<file path="src/rtl/arb_mux_if.sv">
// Handshake bundle for arb_mux: N valid/ready/data producers sharing one
// valid/ready consumer, plus the index of the winning producer.
interface arb_mux_if #(
    parameter int WIDTH = 32,
    parameter int N     = 8,
    parameter int SW    = $clog2(N)
);
    logic [N*WIDTH-1:0] in_data;
    logic [N-1:0]       in_valid;
    logic [N-1:0]       in_ready;
    logic [WIDTH-1:0]   out_data;
    logic [SW-1:0]      out_sel;
    logic               out_valid;
    logic               out_ready;

    // Environment side: drives producers and the consumer's ready
    modport master (
        output in_data, in_valid, out_ready,
        input  in_ready, out_data, out_sel, out_valid
    );

    // Arbiter side
    modport slave (
        input  in_data, in_valid, out_ready,
        output in_ready, out_data, out_sel, out_valid
    );
endinterface

</file>
<file path="src/rtl/arb_mux.sv">
// N-input arbitrating multiplexer with a one-entry registered output stage.
// MODE 0 is fixed priority (lowest index wins), MODE 1 is round-robin.
module arb_mux #(
    parameter int WIDTH = 32,
    parameter int N     = 8,
    parameter int MODE  = 1,
    parameter int SW    = $clog2(N)
) (
    input  logic      clk,
    input  logic      rst,
    arb_mux_if.slave  bus
);

    logic [SW-1:0]    ptr_r;
    logic [WIDTH-1:0] out_data_r;
    logic [SW-1:0]    out_sel_r;
    logic             out_valid_r;

    logic             load_s;
    logic [N-1:0]     req_s;
    logic [N-1:0]     grant_s;
    logic [SW-1:0]    gidx_s;
    logic             found_s;
    logic [WIDTH-1:0] gdata_s;
    logic [SW-1:0]    ptr_next_s;
    logic [SW-1:0]    cand_s;
    int               pos_s;

    // The output register can take a new item when empty or being drained now
    assign load_s  = ~out_valid_r | bus.out_ready;
    assign req_s   = rst ? '0 : (bus.in_valid & {N{load_s}});

    // Priority search starting at ptr (RR) or index 0 (fixed); wraps modulo N
    always_comb begin
        grant_s = '0;
        gidx_s  = '0;
        found_s = 1'b0;
        pos_s   = 0;
        cand_s  = '0;
        for (int k = 0; k < N; k++) begin
            if (MODE == 1) begin
                pos_s = int'(ptr_r) + k;
            end else begin
                pos_s = k;
            end
            if (pos_s >= N) begin
                pos_s = pos_s - N;
            end else begin
                pos_s = pos_s;
            end
            cand_s = SW'(pos_s);
            if (!found_s && req_s[cand_s]) begin
                grant_s[cand_s] = 1'b1;
                gidx_s          = cand_s;
                found_s         = 1'b1;
            end else begin
                found_s = found_s;
            end
        end
    end

    // One-hot AND-OR data select driven by the grant vector
    always_comb begin
        gdata_s = '0;
        for (int j = 0; j < N; j++) begin
            if (grant_s[j]) begin
                gdata_s = bus.in_data[j*WIDTH +: WIDTH];
            end else begin
                gdata_s = gdata_s;
            end
        end
    end

    // Next round-robin pointer: one past the winner, wrapping at N-1
    always_comb begin
        if (gidx_s == SW'(N - 1)) begin
            ptr_next_s = '0;
        end else begin
            ptr_next_s = gidx_s + 1'b1;
        end
    end

    // Output register and round-robin pointer update
    always_ff @(posedge clk) begin
        if (rst) begin
            out_valid_r <= 1'b0;
            out_data_r  <= '0;
            out_sel_r   <= '0;
            ptr_r       <= '0;
        end else if (found_s) begin
            out_valid_r <= 1'b1;
            out_data_r  <= gdata_s;
            out_sel_r   <= gidx_s;
            if (MODE == 1) begin
                ptr_r <= ptr_next_s;
            end
        end else if (bus.out_ready) begin
            out_valid_r <= 1'b0;
        end
    end

    assign bus.in_ready  = grant_s;
    assign bus.out_data  = out_data_r;
    assign bus.out_sel   = out_sel_r;
    assign bus.out_valid = out_valid_r;

endmodule

</file>
<file path="src/flat_wrapper.sv">
// flat-port wrapper written by rule: the top's interface ports become plain ports
module arb_mux_flat 
#(
    parameter int WIDTH = 32,
    parameter int N     = 8,
    parameter int MODE  = 1,
    parameter int SW    = $clog2(N)
)
  (clk, rst, bus_in_data, bus_in_valid, bus_out_ready, bus_in_ready, bus_out_data, bus_out_sel, bus_out_valid);
  arb_mux_if #(.WIDTH(WIDTH), .N(N), .SW(SW)) bus_i ();
  input  logic clk;
  input  logic rst;
  input wire logic [$bits(bus_i.in_data)-1:0] bus_in_data;
  input wire logic [$bits(bus_i.in_valid)-1:0] bus_in_valid;
  input wire logic [$bits(bus_i.out_ready)-1:0] bus_out_ready;
  output wire logic [$bits(bus_i.in_ready)-1:0] bus_in_ready;
  output wire logic [$bits(bus_i.out_data)-1:0] bus_out_data;
  output wire logic [$bits(bus_i.out_sel)-1:0] bus_out_sel;
  output wire logic [$bits(bus_i.out_valid)-1:0] bus_out_valid;
  assign bus_i.in_data = bus_in_data;
  assign bus_i.in_valid = bus_in_valid;
  assign bus_i.out_ready = bus_out_ready;
  assign bus_in_ready = bus_i.in_ready;
  assign bus_out_data = bus_i.out_data;
  assign bus_out_sel = bus_i.out_sel;
  assign bus_out_valid = bus_i.out_valid;
  arb_mux #(.WIDTH(WIDTH), .N(N), .MODE(MODE), .SW(SW)) u_core (.clk(clk), .rst(rst), .bus(bus_i));
endmodule
</file>
<file path="config.mk">
export PLATFORM = ihp-sg13g2
export DESIGN_NAME = arb_mux_flat
export DESIGN_NICKNAME = d
export VERILOG_FILES = /design/src/rtl/arb_mux_if.sv /design/src/rtl/arb_mux.sv /design/src/flat_wrapper.sv
export SDC_FILE = /design/constraint.sdc
export NUM_CORES = 1
export LEC_CHECK = 0
export BUFFER_PORTS_ARGS = -buffer_cell sg13g2_buf_2
export CORE_ASPECT_RATIO = 0.8
export CORE_UTILIZATION = 52
export CTS_CLUSTER_SIZE = 8
export DETAILED_ROUTE_END_ITERATION = 10
export GPL_TIMING_DRIVEN = 1
export PLACE_DENSITY = 0.84
export SYNTH_ARGS = -nofsm -noshare
export SYNTH_HDL_FRONTEND = slang
export SYNTH_SLANG_ARGS = --single-unit
</file>
<file path="constraint.sdc">
create_clock -name clk -period 2.65 [get_ports clk]
set_input_delay 0 -clock clk [delete_from_list [all_inputs] [get_ports clk]]
set_output_delay 0 -clock clk [all_outputs]
set_load 0.005 [all_outputs]
</file>
-- Word-level counts from Yosys, hierarchy flattened
Index checks and enable logic that the tools add are counted.
- output and inout port bits: 44
- word-level logic and storage cells: 154
- flip-flop bits (word level): 39
- input bits: 267
- add/sub/neg operators: 16
- muxes and demuxes: 76
- reductions and logical operators: 23
- $lt $le $gt $ge: 24
- equality and inequality tests: 1
- bitwise gates (word level): 10
- operators with widths (operator ; number):
    $mux 32 ; 8
    $mux 8 ; 9
    $or 8x8->8 ; 7
    $mux 3 ; 17
    $lt 3x4->1 const B ; 8
    $ge 4x4->1 const B ; 7
    $mux 1 ; 26
    $bmux 1 s3 ; 8
    $demux 1 s3 ; 8
    $ge 3x1->1 const B ; 8
    $sub 3x1->3 const B ; 8
    $add 3x3->4 const B ; 4
    $logic_and 1x1->1 ; 15
    $add 3x2->4 const B ; 2
    $and 8x8->8 ; 1
    $logic_not 1->1 ; 7
    $add 3x1->4 const B ; 1
    $ge 3x4->1 const B ; 1
    $add 3x1->3 const B ; 1
    $eq 3x3->1 const B ; 1
    $reduce_bool 2->1 ; 1
    $not 1->1 ; 1
    $or 1x1->1 ; 1

-- Longest topological paths before layout
Gate-level depths: netlist of the first run.
- depth after elaboration: 36
- depth in mapped cells: 17
- gate-level depth less buffers: 10

-- Worst setup path before layout of the first run
OpenSTA, ideal clock, no wires.
- path type: register to register
- start point: register u_core.ptr_r[0]
- end point: register u_core.out_data_r[0], in the netlist u_core.bus.out_data[0]
- cell stages (with the launch flop): 16
- buffers on the path: 5
- period minus slack after synthesis: 2145 ps
- slack: 505 ps
- required time: 2515 ps
- setup time: 135 ps
- data arrival time: 2010 ps
- path through: dfrbpq_1 buf_16 nand2_2 xnor2_1 mux4_1 buf_2 buf_2 a221oi_1 a21oi_1 a221oi_1 buf_4 buf_8 nand2b_1 nand4_1 nor4_2 a221oi_1
- word-level cells in the longest chain between the ends: 34
- elaborated cells between the ends (all ways): 132
- those cells by class: 15 x add/sub; 24 x order compare; 64 x mux; 7 x bitwise; 22 x reduce/logical
- RTL lines (what ; line ; text):
    start, declared ; arb_mux.sv:14 ; logic [SW-1:0] ptr_r;
    start signal, assigned ; arb_mux.sv:95 ; ptr_r <= ptr_next_s;
    branches (longest 34 deep; another with $add 3x1->4) ; n/a ;
    end signal, assigned ; arb_mux.sv:92 ; out_data_r <= gdata_s;
    end, declared ; arb_mux.sv:15 ; logic [WIDTH-1:0] out_data_r;
Parallel ways; which one is timed is not known. The select of a mux whose other input is x is not followed.
A chain may end at the register's enable or synchronous reset.

-- Final worst setup path of the first run
- start point: register u_core.ptr_r[1]
- end point: register u_core.out_data_r[22], in the netlist u_core.bus.out_data[22]
Same word-level chain as after synthesis.

==> summary by stage, run 1 <==
Synth
Among all cell types in the netlist, the one instantiated most often is o21ai_1. The top cell type by area accounts for 16.88% of the synthesized area. The most area-hungry cell type in the Yosys netlist is dfrbpq_1. The netlist uses 39 different library cells. The main flop type after synthesis is dfrbpq_1. In the synthesized netlist, the number of instances is 946. After synthesis, the cell types taking the most area are dfrbpq_1 17%, o21ai_1 7.6%, a221oi_1 6.9%. The register bit total from synthesis is 39. For this run, the number of Yosys warnings is 1. The post-synthesis average cell area is 11.97 µm². The share of the Yosys chip area taken by registers is 16.88%. Ranked by instance count, the synthesized netlist is headed by 95 x o21ai_1, 86 x nand3_1, 77 x nand2_1. The cell area after technology mapping is 0.01132 mm².

Global route
The number of antenna violations at the first check in global routing is 0. The first global-routing pass estimated 63490 µm of wire. Entering global routing, the biggest net connects 9 pins. The number of global-route vias before repair is 8834. The total routing usage reported by global routing is 16.71%.

For this run the aggregate overflow at the end of global routing stands at 0.

Clocking
The maximum buffer depth of the clock tree is 2. TritonCTS built the clock tree. Counting every sink on the clock net gives 39. After clock tree synthesis, the clock-pin slew on the worst setup and hold paths is 0.03 ns. Clock latency on the worst-skew pair, taken at its later pin, is 0.18 ns. The number of clock buffers added by TritonCTS is 9. The H-tree generated during clock tree synthesis spans 3 levels. The library cell used as clock root buffer is buf_8.

STA
Of the available clock period, the critical path in the final layout requires 96.24%. The worst path in the final design needs a cycle of 2.550 ns, including I/O delays and setup. The final worst-path setup slack is 0.09964 ns. The worst slew margin relative to its limit is 83.14%.

The max-fanout violation count was 0. Clock skew on the completed layout was measured at 0.007539 ns. The number of endpoints failing setup at the final stage is 0. The timing-limited maximum frequency is 0.3921 GHz. The total count of hold-check failures in the final report is 0.

The max-slew violation count is 0. The final hold slack is 0.01553 ns. At the pin with the least slew margin, the transition time is 0.4226 ns.

Die
311 I/O pins were placed. The number of well taps is 0. The die is 167.0 µm tall.

The die is 200.0 µm wide. The core outline area is 0.02116 mm². The area enclosed by the die boundary is 0.03339 mm². The count of standard-cell rows is 34. The initial utilization of the core area, before any placement, comes to 53.51%.

Finish
0 antenna diodes ended up in the layout. The net total in the final layout is 1652. Counting the fill cells in the layout gives 1073. The layout overhead on the synthesized area is 33.22%. The share of layout cells above drive strength 1 is 29.91%. The post-route cell area is 0.01508 mm².

Hold path
The startpoint identified for the worst hold timing path is bus_in_data[229]. The hold path depth is 3. The endpoint of the worst hold path is u_core.bus.out_data[5]. The classification of the worst-slack hold path is input port to register.

Routing
Once detail routing completed, the nets flagged for antenna violations numbered 0. The highest layer touched by signal routing is Metal5. Using the TritonRoute via totals, the vias-per-cell ratio works out to 6.794. The routed wire length is 44540 µm. The number of detailed-routing iterations run before antenna repair is 6. In the routed design, unresolved DRC markers number 0.

The Metal3 wire length is 20750 µm. The routed length on Metal4 is 4824 µm. The first routing iteration left 947 violations. For this block, wires on Metal2 add up to 18430 µm. Across all layers, the routed design uses 9403 vias. After detailed routing, the average wire length per cell comes to 32.18 µm.

Run status
The run finished with clean final reports.

Setup path
The worst register-to-register path ends at u_core.bus.out_data[22]. The startpoint of the most critical register-to-register path is u_core.ptr_r[1]. Of all nets on the critical path, the largest fanout is 8. Traced cell by cell, the critical path runs through buf_4 -> mux2_1 -> mux4_1 -> and2_1 -> buf_1 -> a221oi_1 -> buf_1 -> and2_1 -> a221oi_1 -> buf_2 -> buf_4 -> buf_2 -> a21o_1 -> nand4_1 -> nor4_2 -> a221oi_1. The setup check on the worst reg-to-reg path leaves a slack of 0.1 ns. The library cell contributing the largest single delay on the critical path is dfrbpq_2. The critical path's largest stage delay is 0.24 ns.

The worst register-to-register path has a depth of 16. Data on the critical path is required at its endpoint by 2.69 ns. The type of the setup path with the least slack is register to register. The most frequent cell on the critical path is a221oi_1. Together, buffers and inverters on the worst path number 6. The worst setup path is launched from a register. Data arrives at the worst endpoint at 2.59 ns. Grouping stages by cell kind, the critical path spends the most delay in buffers and inverters.

The nature of the critical path endpoint is a register.

Place
In this run the cell area measured after placement is 0.01450 mm². The HPWL after detailed placement is 36920 µm. OpenSTA, run right after detailed placement, puts the worst setup slack at -0.04408 ns. The count of buffers from port buffering is 310. At the end of routability-driven placement, the weighted congestion stood at 0.6551.

Run
Max-cap violations in this run came to 0.

Power
Across the VDD grid, the largest voltage drop is 22.65 mV. The leakage power of the design is 478.9 nW. In this run the power density over the cells is 476.1 mW/mm².
## worst register-to-register path, stage delays in order (launching register included)
cell and delay, ns:
dfrbpq_2 0.24, buf_4 0.15, mux2_1 0.14, mux4_1 0.23, and2_1 0.13, buf_1 0.15
a221oi_1 0.09, buf_1 0.11, and2_1 0.09, a221oi_1 0.15, buf_2 0.13, buf_4 0.12
buf_2 0.14, a21o_1 0.13, nand4_1 0.14, nor4_2 0.19, a221oi_1 0.11
## metrics by stage
stage	utilization, %	TNS, ns	power [mW]	instances
after floorplan	-	0	5.069	984
after global placement	68.51	-0.01487	6.262	1345
after detailed placement	68.51	-0.2846	6.387	1345
after CTS	70.31	0	6.850	1366
after global routing	71.28	-0.02819	7.565	1384
final	71.28	0	7.182	1384
## sequential cells by signal, indices dropped and copies added, names as in the netlist
signal / count
u_core.bus.out_data: 32
u_core.bus.out_sel: 3
u_core.bus.out_valid: 1
u_core.ptr_r: 3
## repair_timing
action / in CTS / in global routing
pin swaps: 1 / 10
endpoints found under the hold margin: 8 / 1
resized for setup: 1 / 19
setup buffers: 3 / 17
hold buffers: 8 / 1
endpoints found under the setup margin: 17 / 37
## logic make-up after synthesis
| family | after synthesis | synth area share [%] |
|---|---|---|
| simple gates | 434 | 37.76 |
| buf+inv | 178 | 14.12 |
| mux | 24 | 4.728 |
| compound gates | 266 | 25.94 |
| xor+xnor | 4 | 0.5128 |
| other cells | 1 | 0.06411 |
| flops | 39 | 16.88 |
## power breakdown
group / internal, mW / switching, mW
Combinational: 2.38 / 3.11
Clock: 0.251 / 0.192
Sequential: 1.17 / 0.0827
Total: 3.80 / 3.39
## cells in the final DEF, fill, tap and decap left out, types with 39 or more instances in the layout
cell      count
nand2_1      77
buf_2       344
a21o_1       43
a221oi_1     54
nand4_1      53
tiehi        39
buf_1       125
inv_1        77
a21oi_1      50
o21ai_1      95
nand3_1      86
nor2b_1      66
## layer usage
layer	global-route usage, %	vias to the layer above
Metal5	0.3602	-
Metal1	-	4273
Metal2	37.40	4247
Metal4	1.391	67
Metal3	28.49	816
## worst max-delay path by stage
stage                     slack [ns]                      end  cells past startpoint       startpoint
after global routing           -0.02  u_core.bus.out_data[22]                     17  u_core.ptr_r[1]
after floorplan                 0.50   u_core.bus.out_data[0]                     15  u_core.ptr_r[0]
final                            0.1  u_core.bus.out_data[22]                     16  u_core.ptr_r[1]
after global placement         -0.01  u_core.bus.out_data[15]                     14  u_core.ptr_r[1]
after CTS                     0.0009  u_core.bus.out_data[22]                     13  u_core.ptr_r[1]
after detailed placement       -0.04  u_core.bus.out_data[15]                     14  u_core.ptr_r[1]
## final cells by class
| class | count | area, µm² | area share (%) |
|---|---|---|---|
| Clock buffer | 9 | 212.3 | 1.407 |
| Clock inverter | 1 | 5.443 | 0.03609 |
| Inverter | 78 | 428.2 | 2.839 |
| Multi-Input combinational cell | 728 | 7829 | 51.91 |
| Sequential cell | 39 | 1912 | 12.68 |
| Tie cell | 39 | 283.0 | 1.877 |
| Timing Repair Buffer | 490 | 4413 | 29.26 |
Power figures use the tool's default switching activity.
==> run 2: changes to the inputs <==
- CORE_UTILIZATION: 52 -> 25
- GPL_ROUTABILITY_DRIVEN: default -> 0
- PLACE_DENSITY: 0.84 -> default
- PLACE_DENSITY_LB_ADDON: default -> 0.3
==> summary by stage, run 2 (synthesis gave the netlist of run 1 again) <==
Place
Including well taps, the total number of placed cells is 1376. The instance area at placement is 0.01508 mm². Input and output buffers added on the ports amount to 310.

After legalization and detailed placement, the total HPWL measured 41910 µm.

Setup path
The element type at the critical path start is a register. The combined buffer and inverter count along the critical path is 5. The arrival time of the worst setup path is 2.59 ns.

The critical path's largest stage delay is 0.26 ns. The nature of the critical path endpoint is a register. The startpoint of the most critical register-to-register path is u_core.ptr_r[0]. The largest fanout on the critical path is 8. The terminus of the critical flop-to-flop path is u_core.bus.out_data[4]. The signal on the critical path passes through buf_8 -> mux2_1 -> and3_2 -> mux4_1 -> buf_2 -> mux2_1 -> nand4_1 -> nand3_1 -> buf_4 -> buf_2 -> buf_1 -> nand2_1 -> nand4_1 -> nor4_1 -> a221oi_1. In this design, the largest share of critical-path delay is due to simple AND/OR/NAND/NOR gates. The setup slack on the worst flop-to-flop path is 0.12 ns. On the critical path, the stage with the largest delay is an instance of mux4_1. The data required time of the worst path is 2.70 ns. The depth of the worst register-to-register path is 15. The type of the setup path with the least slack is register to register.

Hold path
The worst hold path was traced through 2 stages. The worst hold path begins at rst. For hold timing, the worst endpoint is u_core.bus.out_sel[1]. The worst hold path belongs to the class input port to register.

Die
The die height is 225.3 µm. The initialized floorplan defines 49 standard-cell rows. The area enclosed by the die boundary is 0.06150 mm².

The region available for standard cell placement spans 0.04401 mm². For this floorplan the total number of well-tap instances is 0. The chip width is 272.9 µm. The total I/O pin count is 311. For this configuration, the core starts out at a cell density of 25.73%.

Global route
The number of antenna violations at the first check in global routing is 0. The maximum number of pins on one net before global-route repair is 9. The first global-routing pass estimated 71130 µm of wire. The number of global-route vias before repair is 9387.

The overflow left after global routing is 0. Global routing used 10.28% of the available tracks.

Routing
After detailed routing, the average wire length per cell comes to 34.57 µm. The first detailed-routing pass ran for 5 iterations. The routed wire length is 49710 µm.

The number of DRC markers in iteration 0 is 819. For this run, design rule violations remaining after detail routing come to 0. In this run the remaining antenna-violating nets after routing total 0.

Across all layers, the routed design uses 9099 vias. The mean number of vias per cell is 6.328.

Power
The leakage power of the design is 1823 nW. For this design the ratio of total power to cell area is 479.0 mW/mm². The worst-case vdd ir drop is 6.525 mV.

Finish
The repair_antennas step left the layout with diodes totalling 0. After routing the design area is 0.01606 mm². At the end of the flow, the number of nets in the layout was 1706.

In the layout the commonest cells are 356 x buf_2, 122 x buf_1, 95 x o21ai_1. Cells with a size suffix above 1 make up 31.92% of the layout. The count of cells in the finished layout, fillers not included, comes to 1438.

Fill cells in the final layout number 3018. The number of flip-flops under the largest register name is 32. Relative to the synthesized area, the layout overhead comes to 41.88%. The commonest non-fill, non-tap cell in the layout is buf_2.

Clocking
Counting every sink on the clock net gives 39. No sink is reached through more buffers than the 2 on the longest clock path. After clock tree synthesis, the clock-pin slew on the worst setup and hold paths is 0.03 ns. The TritonCTS clock tree is done. The number of CTS-inserted buffers is 9. The cell sitting at the root of the clock tree is a buf_8. Clock latency on the worst-skew pair, taken at its later pin, is 0.19 ns. CTS built an H-tree with a depth of 3.

STA
The number of endpoints failing setup at the final stage is 0. In the finished design, the share of the clock period the worst path needs comes to 95.58%. The max-fanout violation count is 0. The max-slew violation count is 0. For the pin with the worst max-slew slack, the measured transition is 0.3465 ns. The clock period minus worst slack is 2.533 ns. The timing-limited maximum frequency is 0.3948 GHz.

The total count of hold-check failures in the final report is 0. Headroom to the max-slew limit came out at 86.18%. Between clock sinks in the finished design, the worst skew comes to 0.003218 ns.

Run status
The run finished with clean final reports.

Run
The number of maximum-capacitance violations is 0.
[run 2: cell count changes in the layout (fill, tap and decap cells not counted), sizes merged]
cell,before,now
dlygate4sd3,9,30
buf,490,523
[run 2: worst max path at each step]
| stage | start | to | slack [ns] | depth (start not counted) |
|---|---|---|---|---|
| floorplan | u_core.ptr_r[0] | u_core.bus.out_data[0] | 0.50 | 15 |
| global placement | u_core.ptr_r[1] | u_core.bus.out_data[3] | 0.03 | 14 |
| detailed placement | u_core.ptr_r[1] | u_core.bus.out_data[4] | -0.04 | 17 |
| CTS | u_core.ptr_r[1] | u_core.bus.out_data[4] | 0.008 | 18 |
| global route | u_core.ptr_r[1] | u_core.bus.out_data[1] | -0.009 | 15 |
| finish | u_core.ptr_r[0] | u_core.bus.out_data[4] | 0.12 | 15 |
[run 2: per-layer routing]
metal / up-vias / wire [µm] / GRT usage [%]
Metal5: - / 275 / 0.1187
Metal4: 29 / 3797 / 1.045
Metal3: 437 / 22100 / 17.02
Metal2: 4249 / 23530 / 23.57
Metal1: 4384 / - / -
[run 2: area by class of cell]
cell class	instances	area (µm²)	area share, %
timing repair buffer	544	5363	33.39
sequential	39	1916	11.93
clock inverter	1	5.443	0.03389
tie	39	283.0	1.762
inverter	78	428.2	2.666
multi-input combinational	728	7855	48.90
clock buffer	9	212.3	1.322
[run 2: repair_timing]
item	CTS	global route
pin swaps	1	14
setup buffers	4	18
gates cloned	0	0
resized for setup	1	28
hold buffers	30	0
hold endpoints to repair	30	0
setup endpoints to repair	3	34
[run 2: metrics by stage]
stage	power, mW	worst slack [ns]	setup TNS (ns)	util (%)	hold WS [ns]
after global routing	8.263	-0.008790	-0.01100	36.50	0.01333
final	7.695	0.1171	0	36.50	0.03304
after CTS	7.534	0.008458	0	35.97	0.004351
after floorplan	5.069	0.5046	0	-	0.1211
after detailed placement	7.004	-0.04161	-0.09497	34.27	0.1929
after global placement	7.002	0.02593	0	34.26	0.1901
[run 2: power breakdown]
group / switching, mW / total (mW) / internal, mW
logic: 3.25 / 5.98 / 2.73
clock network: 0.197 / 0.450 / 0.251
registers: 0.0920 / 1.26 / 1.17
total: 3.54 / 7.69 / 4.16
==> run 3: changes to the inputs <==
- clock period: 2.65 -> 2.7 ns (I/O delays scaled with it)
==> summary by stage, run 3 (synthesis gave the netlist of run 1 again) <==
Run status
The run finished with clean final reports.

Routing
The routed wire length is 48610 µm. The detailed-route via count is 9071. The first detailed-routing pass took 7 iterations. Dividing the detail-routed wire length by the instance count gives 34.21 µm. The mean number of vias per cell is 6.384. The post-detailed-route count of antenna-violating nets is 0. The number of DRC markers in iteration 0 is 656.

For this run, design rule violations remaining after detail routing come to 0.

Setup path
The type of the setup path with the least slack is register to register. The element type at the critical path start is a register. The critical path goes through buf_2 -> buf_1 -> nor2b_1 -> a22oi_1 -> nand2b_1 -> a221oi_1 -> buf_1 -> nand4_1 -> a21oi_2 -> buf_8 -> buf_2 -> o21ai_1 -> nand3_1 -> nor4_2 -> a221oi_1. The data required time of the worst path is 2.74 ns. At the worst endpoint, the arrival time is 2.64 ns.

The slowest stage of the critical path is the dfrbpq_1 cell. STA classifies the critical path endpoint as a register. The largest fanout on the critical path is 8. On the worst path, the slowest cell contributes a delay of 0.26 ns. Counting cells, the worst reg-to-reg path comes to 15.

Die
The count of standard-cell rows is 49. The die height is 225.3 µm. The flow inserted 0 tap cells. The chip width is 272.9 µm. The area enclosed by the die boundary is 0.06150 mm². The total I/O pin count is 311. For this configuration, the core starts out at a cell density of 25.73%. The floorplan step defined a core boundary enclosing 0.04401 mm².

STA
The clock period minus worst slack is 2.605 ns. The period utilization is 96.50%. Setup violations remaining at the end of the flow were counted as 0. The final hold slack is 0.01925 ns. The max-fanout violation count is 0. The max-slew violation count came to 0.

Measured against its own limit, the worst slew margin works out to 84.23%. The clock tree skew after final layout is 0.005267 ns. The total count of hold-check failures in the final report is 0.

Static timing analysis puts the maximum clock frequency at 0.3838 GHz. For the pin with the worst max-slew slack, the measured transition is 0.3954 ns. Summed over all failing endpoints, the final setup total negative slack is 0 ns.

Clocking
TritonCTS built the clock tree. The clock-pin slew on the worst setup and hold paths is 0.03 ns. The sink count of the clock tree is 39.

The maximum buffer depth of the clock tree is 2. CTS placed an instance of buf_8 at the clock tree root. The latest clock arrival within the worst-skew pair is 0.18 ns. The number of CTS-inserted buffers is 9. The clock tree synthesis step divided the H-tree into 3 levels.

Global route
The overflow left after global routing is 0. The number of global-route vias before repair is 9191. Entering global routing, the biggest net connects 9 pins.

For this run, the total global-route usage over all layers was measured as 9.952%. The number of antenna violations at the first check in global routing was 0. The first global-routing pass estimated 69060 µm of wire.

Place
In this run the tool buffered the top-level ports with 310 buffer cells. The number of placed instances, taps included, is 1373. After detailed placement, the total cell area comes to 0.01500 mm². The placed wire-length estimate is 41380 µm.

Finish
Cells with a size suffix above 1 make up 30.82% of the layout. 0 antenna diodes ended up in the layout. The number of cells in the finished layout apart from fillers is 1421.

The area growth from synthesis to layout is 39.26%. The net total in the final layout is 1689. The finished cells cover 0.01577 mm². Once layout is complete, the utilization of the core stands at 35.83%. Leaving out fill and tap cells, the most frequent cells in the layout are 346 x buf_2, 121 x buf_1, 95 x o21ai_1.

Leaving out fill and tap cells, the most frequent cell in the layout is buf_2. The register with the most flip-flops in the layout has 32 of them.

Power
The power density relative to cell area is 472.7 mW/mm². Summed over all cells, the static leakage comes to 1836 nW. IR analysis of the VDD net gives a maximum drop of 20.64 mV.

Hold path
In this run the worst hold path is classified as input port to register. Along the worst hold path, the cell count comes to 3.

Run
Max-cap violations in this run came to 0.
==> run 3: cell count changes in the layout (fill, tap and decap cells not counted), sizes merged <==
cell,change
buf,-13
dlygate4sd3,-4
==> run 3: what timing repair did <==
item / CTS / global route
gates resized for setup: 0 / 7
hold buffers: 24 / 2
setup endpoints to repair: 0 / 38
setup buffers: 0 / 12
hold endpoints to repair: 24 / 2
==> run 3: worst max-delay path: cells and delay by family (launching register included) <==
family / cells / cell delay, ns
buffers and inverters: 5 / 0.81
AOI/OAI and AO/OA: 5 / 0.75
and+or+nand+nor: 5 / 0.65
DFF: 1 / 0.26
==> run 3: worst paths after layout <==
kind / start / endpoint / slack, ns
worst max-delay path: u_core.ptr_r[2] / u_core.bus.out_data[12] / 0.09
worst min-delay path: bus_in_data[227] / u_core.bus.out_data[3] / 0.02
worst max register to register: u_core.ptr_r[2] / u_core.bus.out_data[12] / 0.09
worst min register to register: u_core.bus.out_sel[1] / u_core.bus.out_sel[1] / 0.30
==> run 3: cell type report <==
class / count / area, µm²
clock buffer: 9 / 212.3
clock inverter: 1 / 5.443
fill: 3025 / 28240
inverter: 78 / 428.2
multi-input combinational: 728 / 7827
sequential: 39 / 1912
tie: 39 / 283.0
timing repair buffer: 527 / 5098
==> run 3: power breakdown <==
part	switching, mW	internal [mW]
Clock	0.190	0.246
Sequential	0.0866	1.15
Combinational	3.15	2.63
Total	3.43	4.02
==> run 3: stage by stage <==
| stage | power (mW) | setup WS, ns |
|---|---|---|
| after floorplan | 4.975 | 0.5546 |
| after global placement | 6.882 | 0.02959 |
| after detailed placement | 6.869 | 0.06225 |
| after CTS | 7.363 | 0.04510 |
| after global routing | 7.995 | -0.008582 |
| final | 7.453 | 0.09458 |
==> run 3: layer usage <==
layer	GRT usage, %	routed length (µm)	vias up
Metal5	0	184	-
Metal4	1.423	3905	24
Metal3	16.49	21680	453
Metal2	22.52	22840	4253
Metal1	-	-	4341
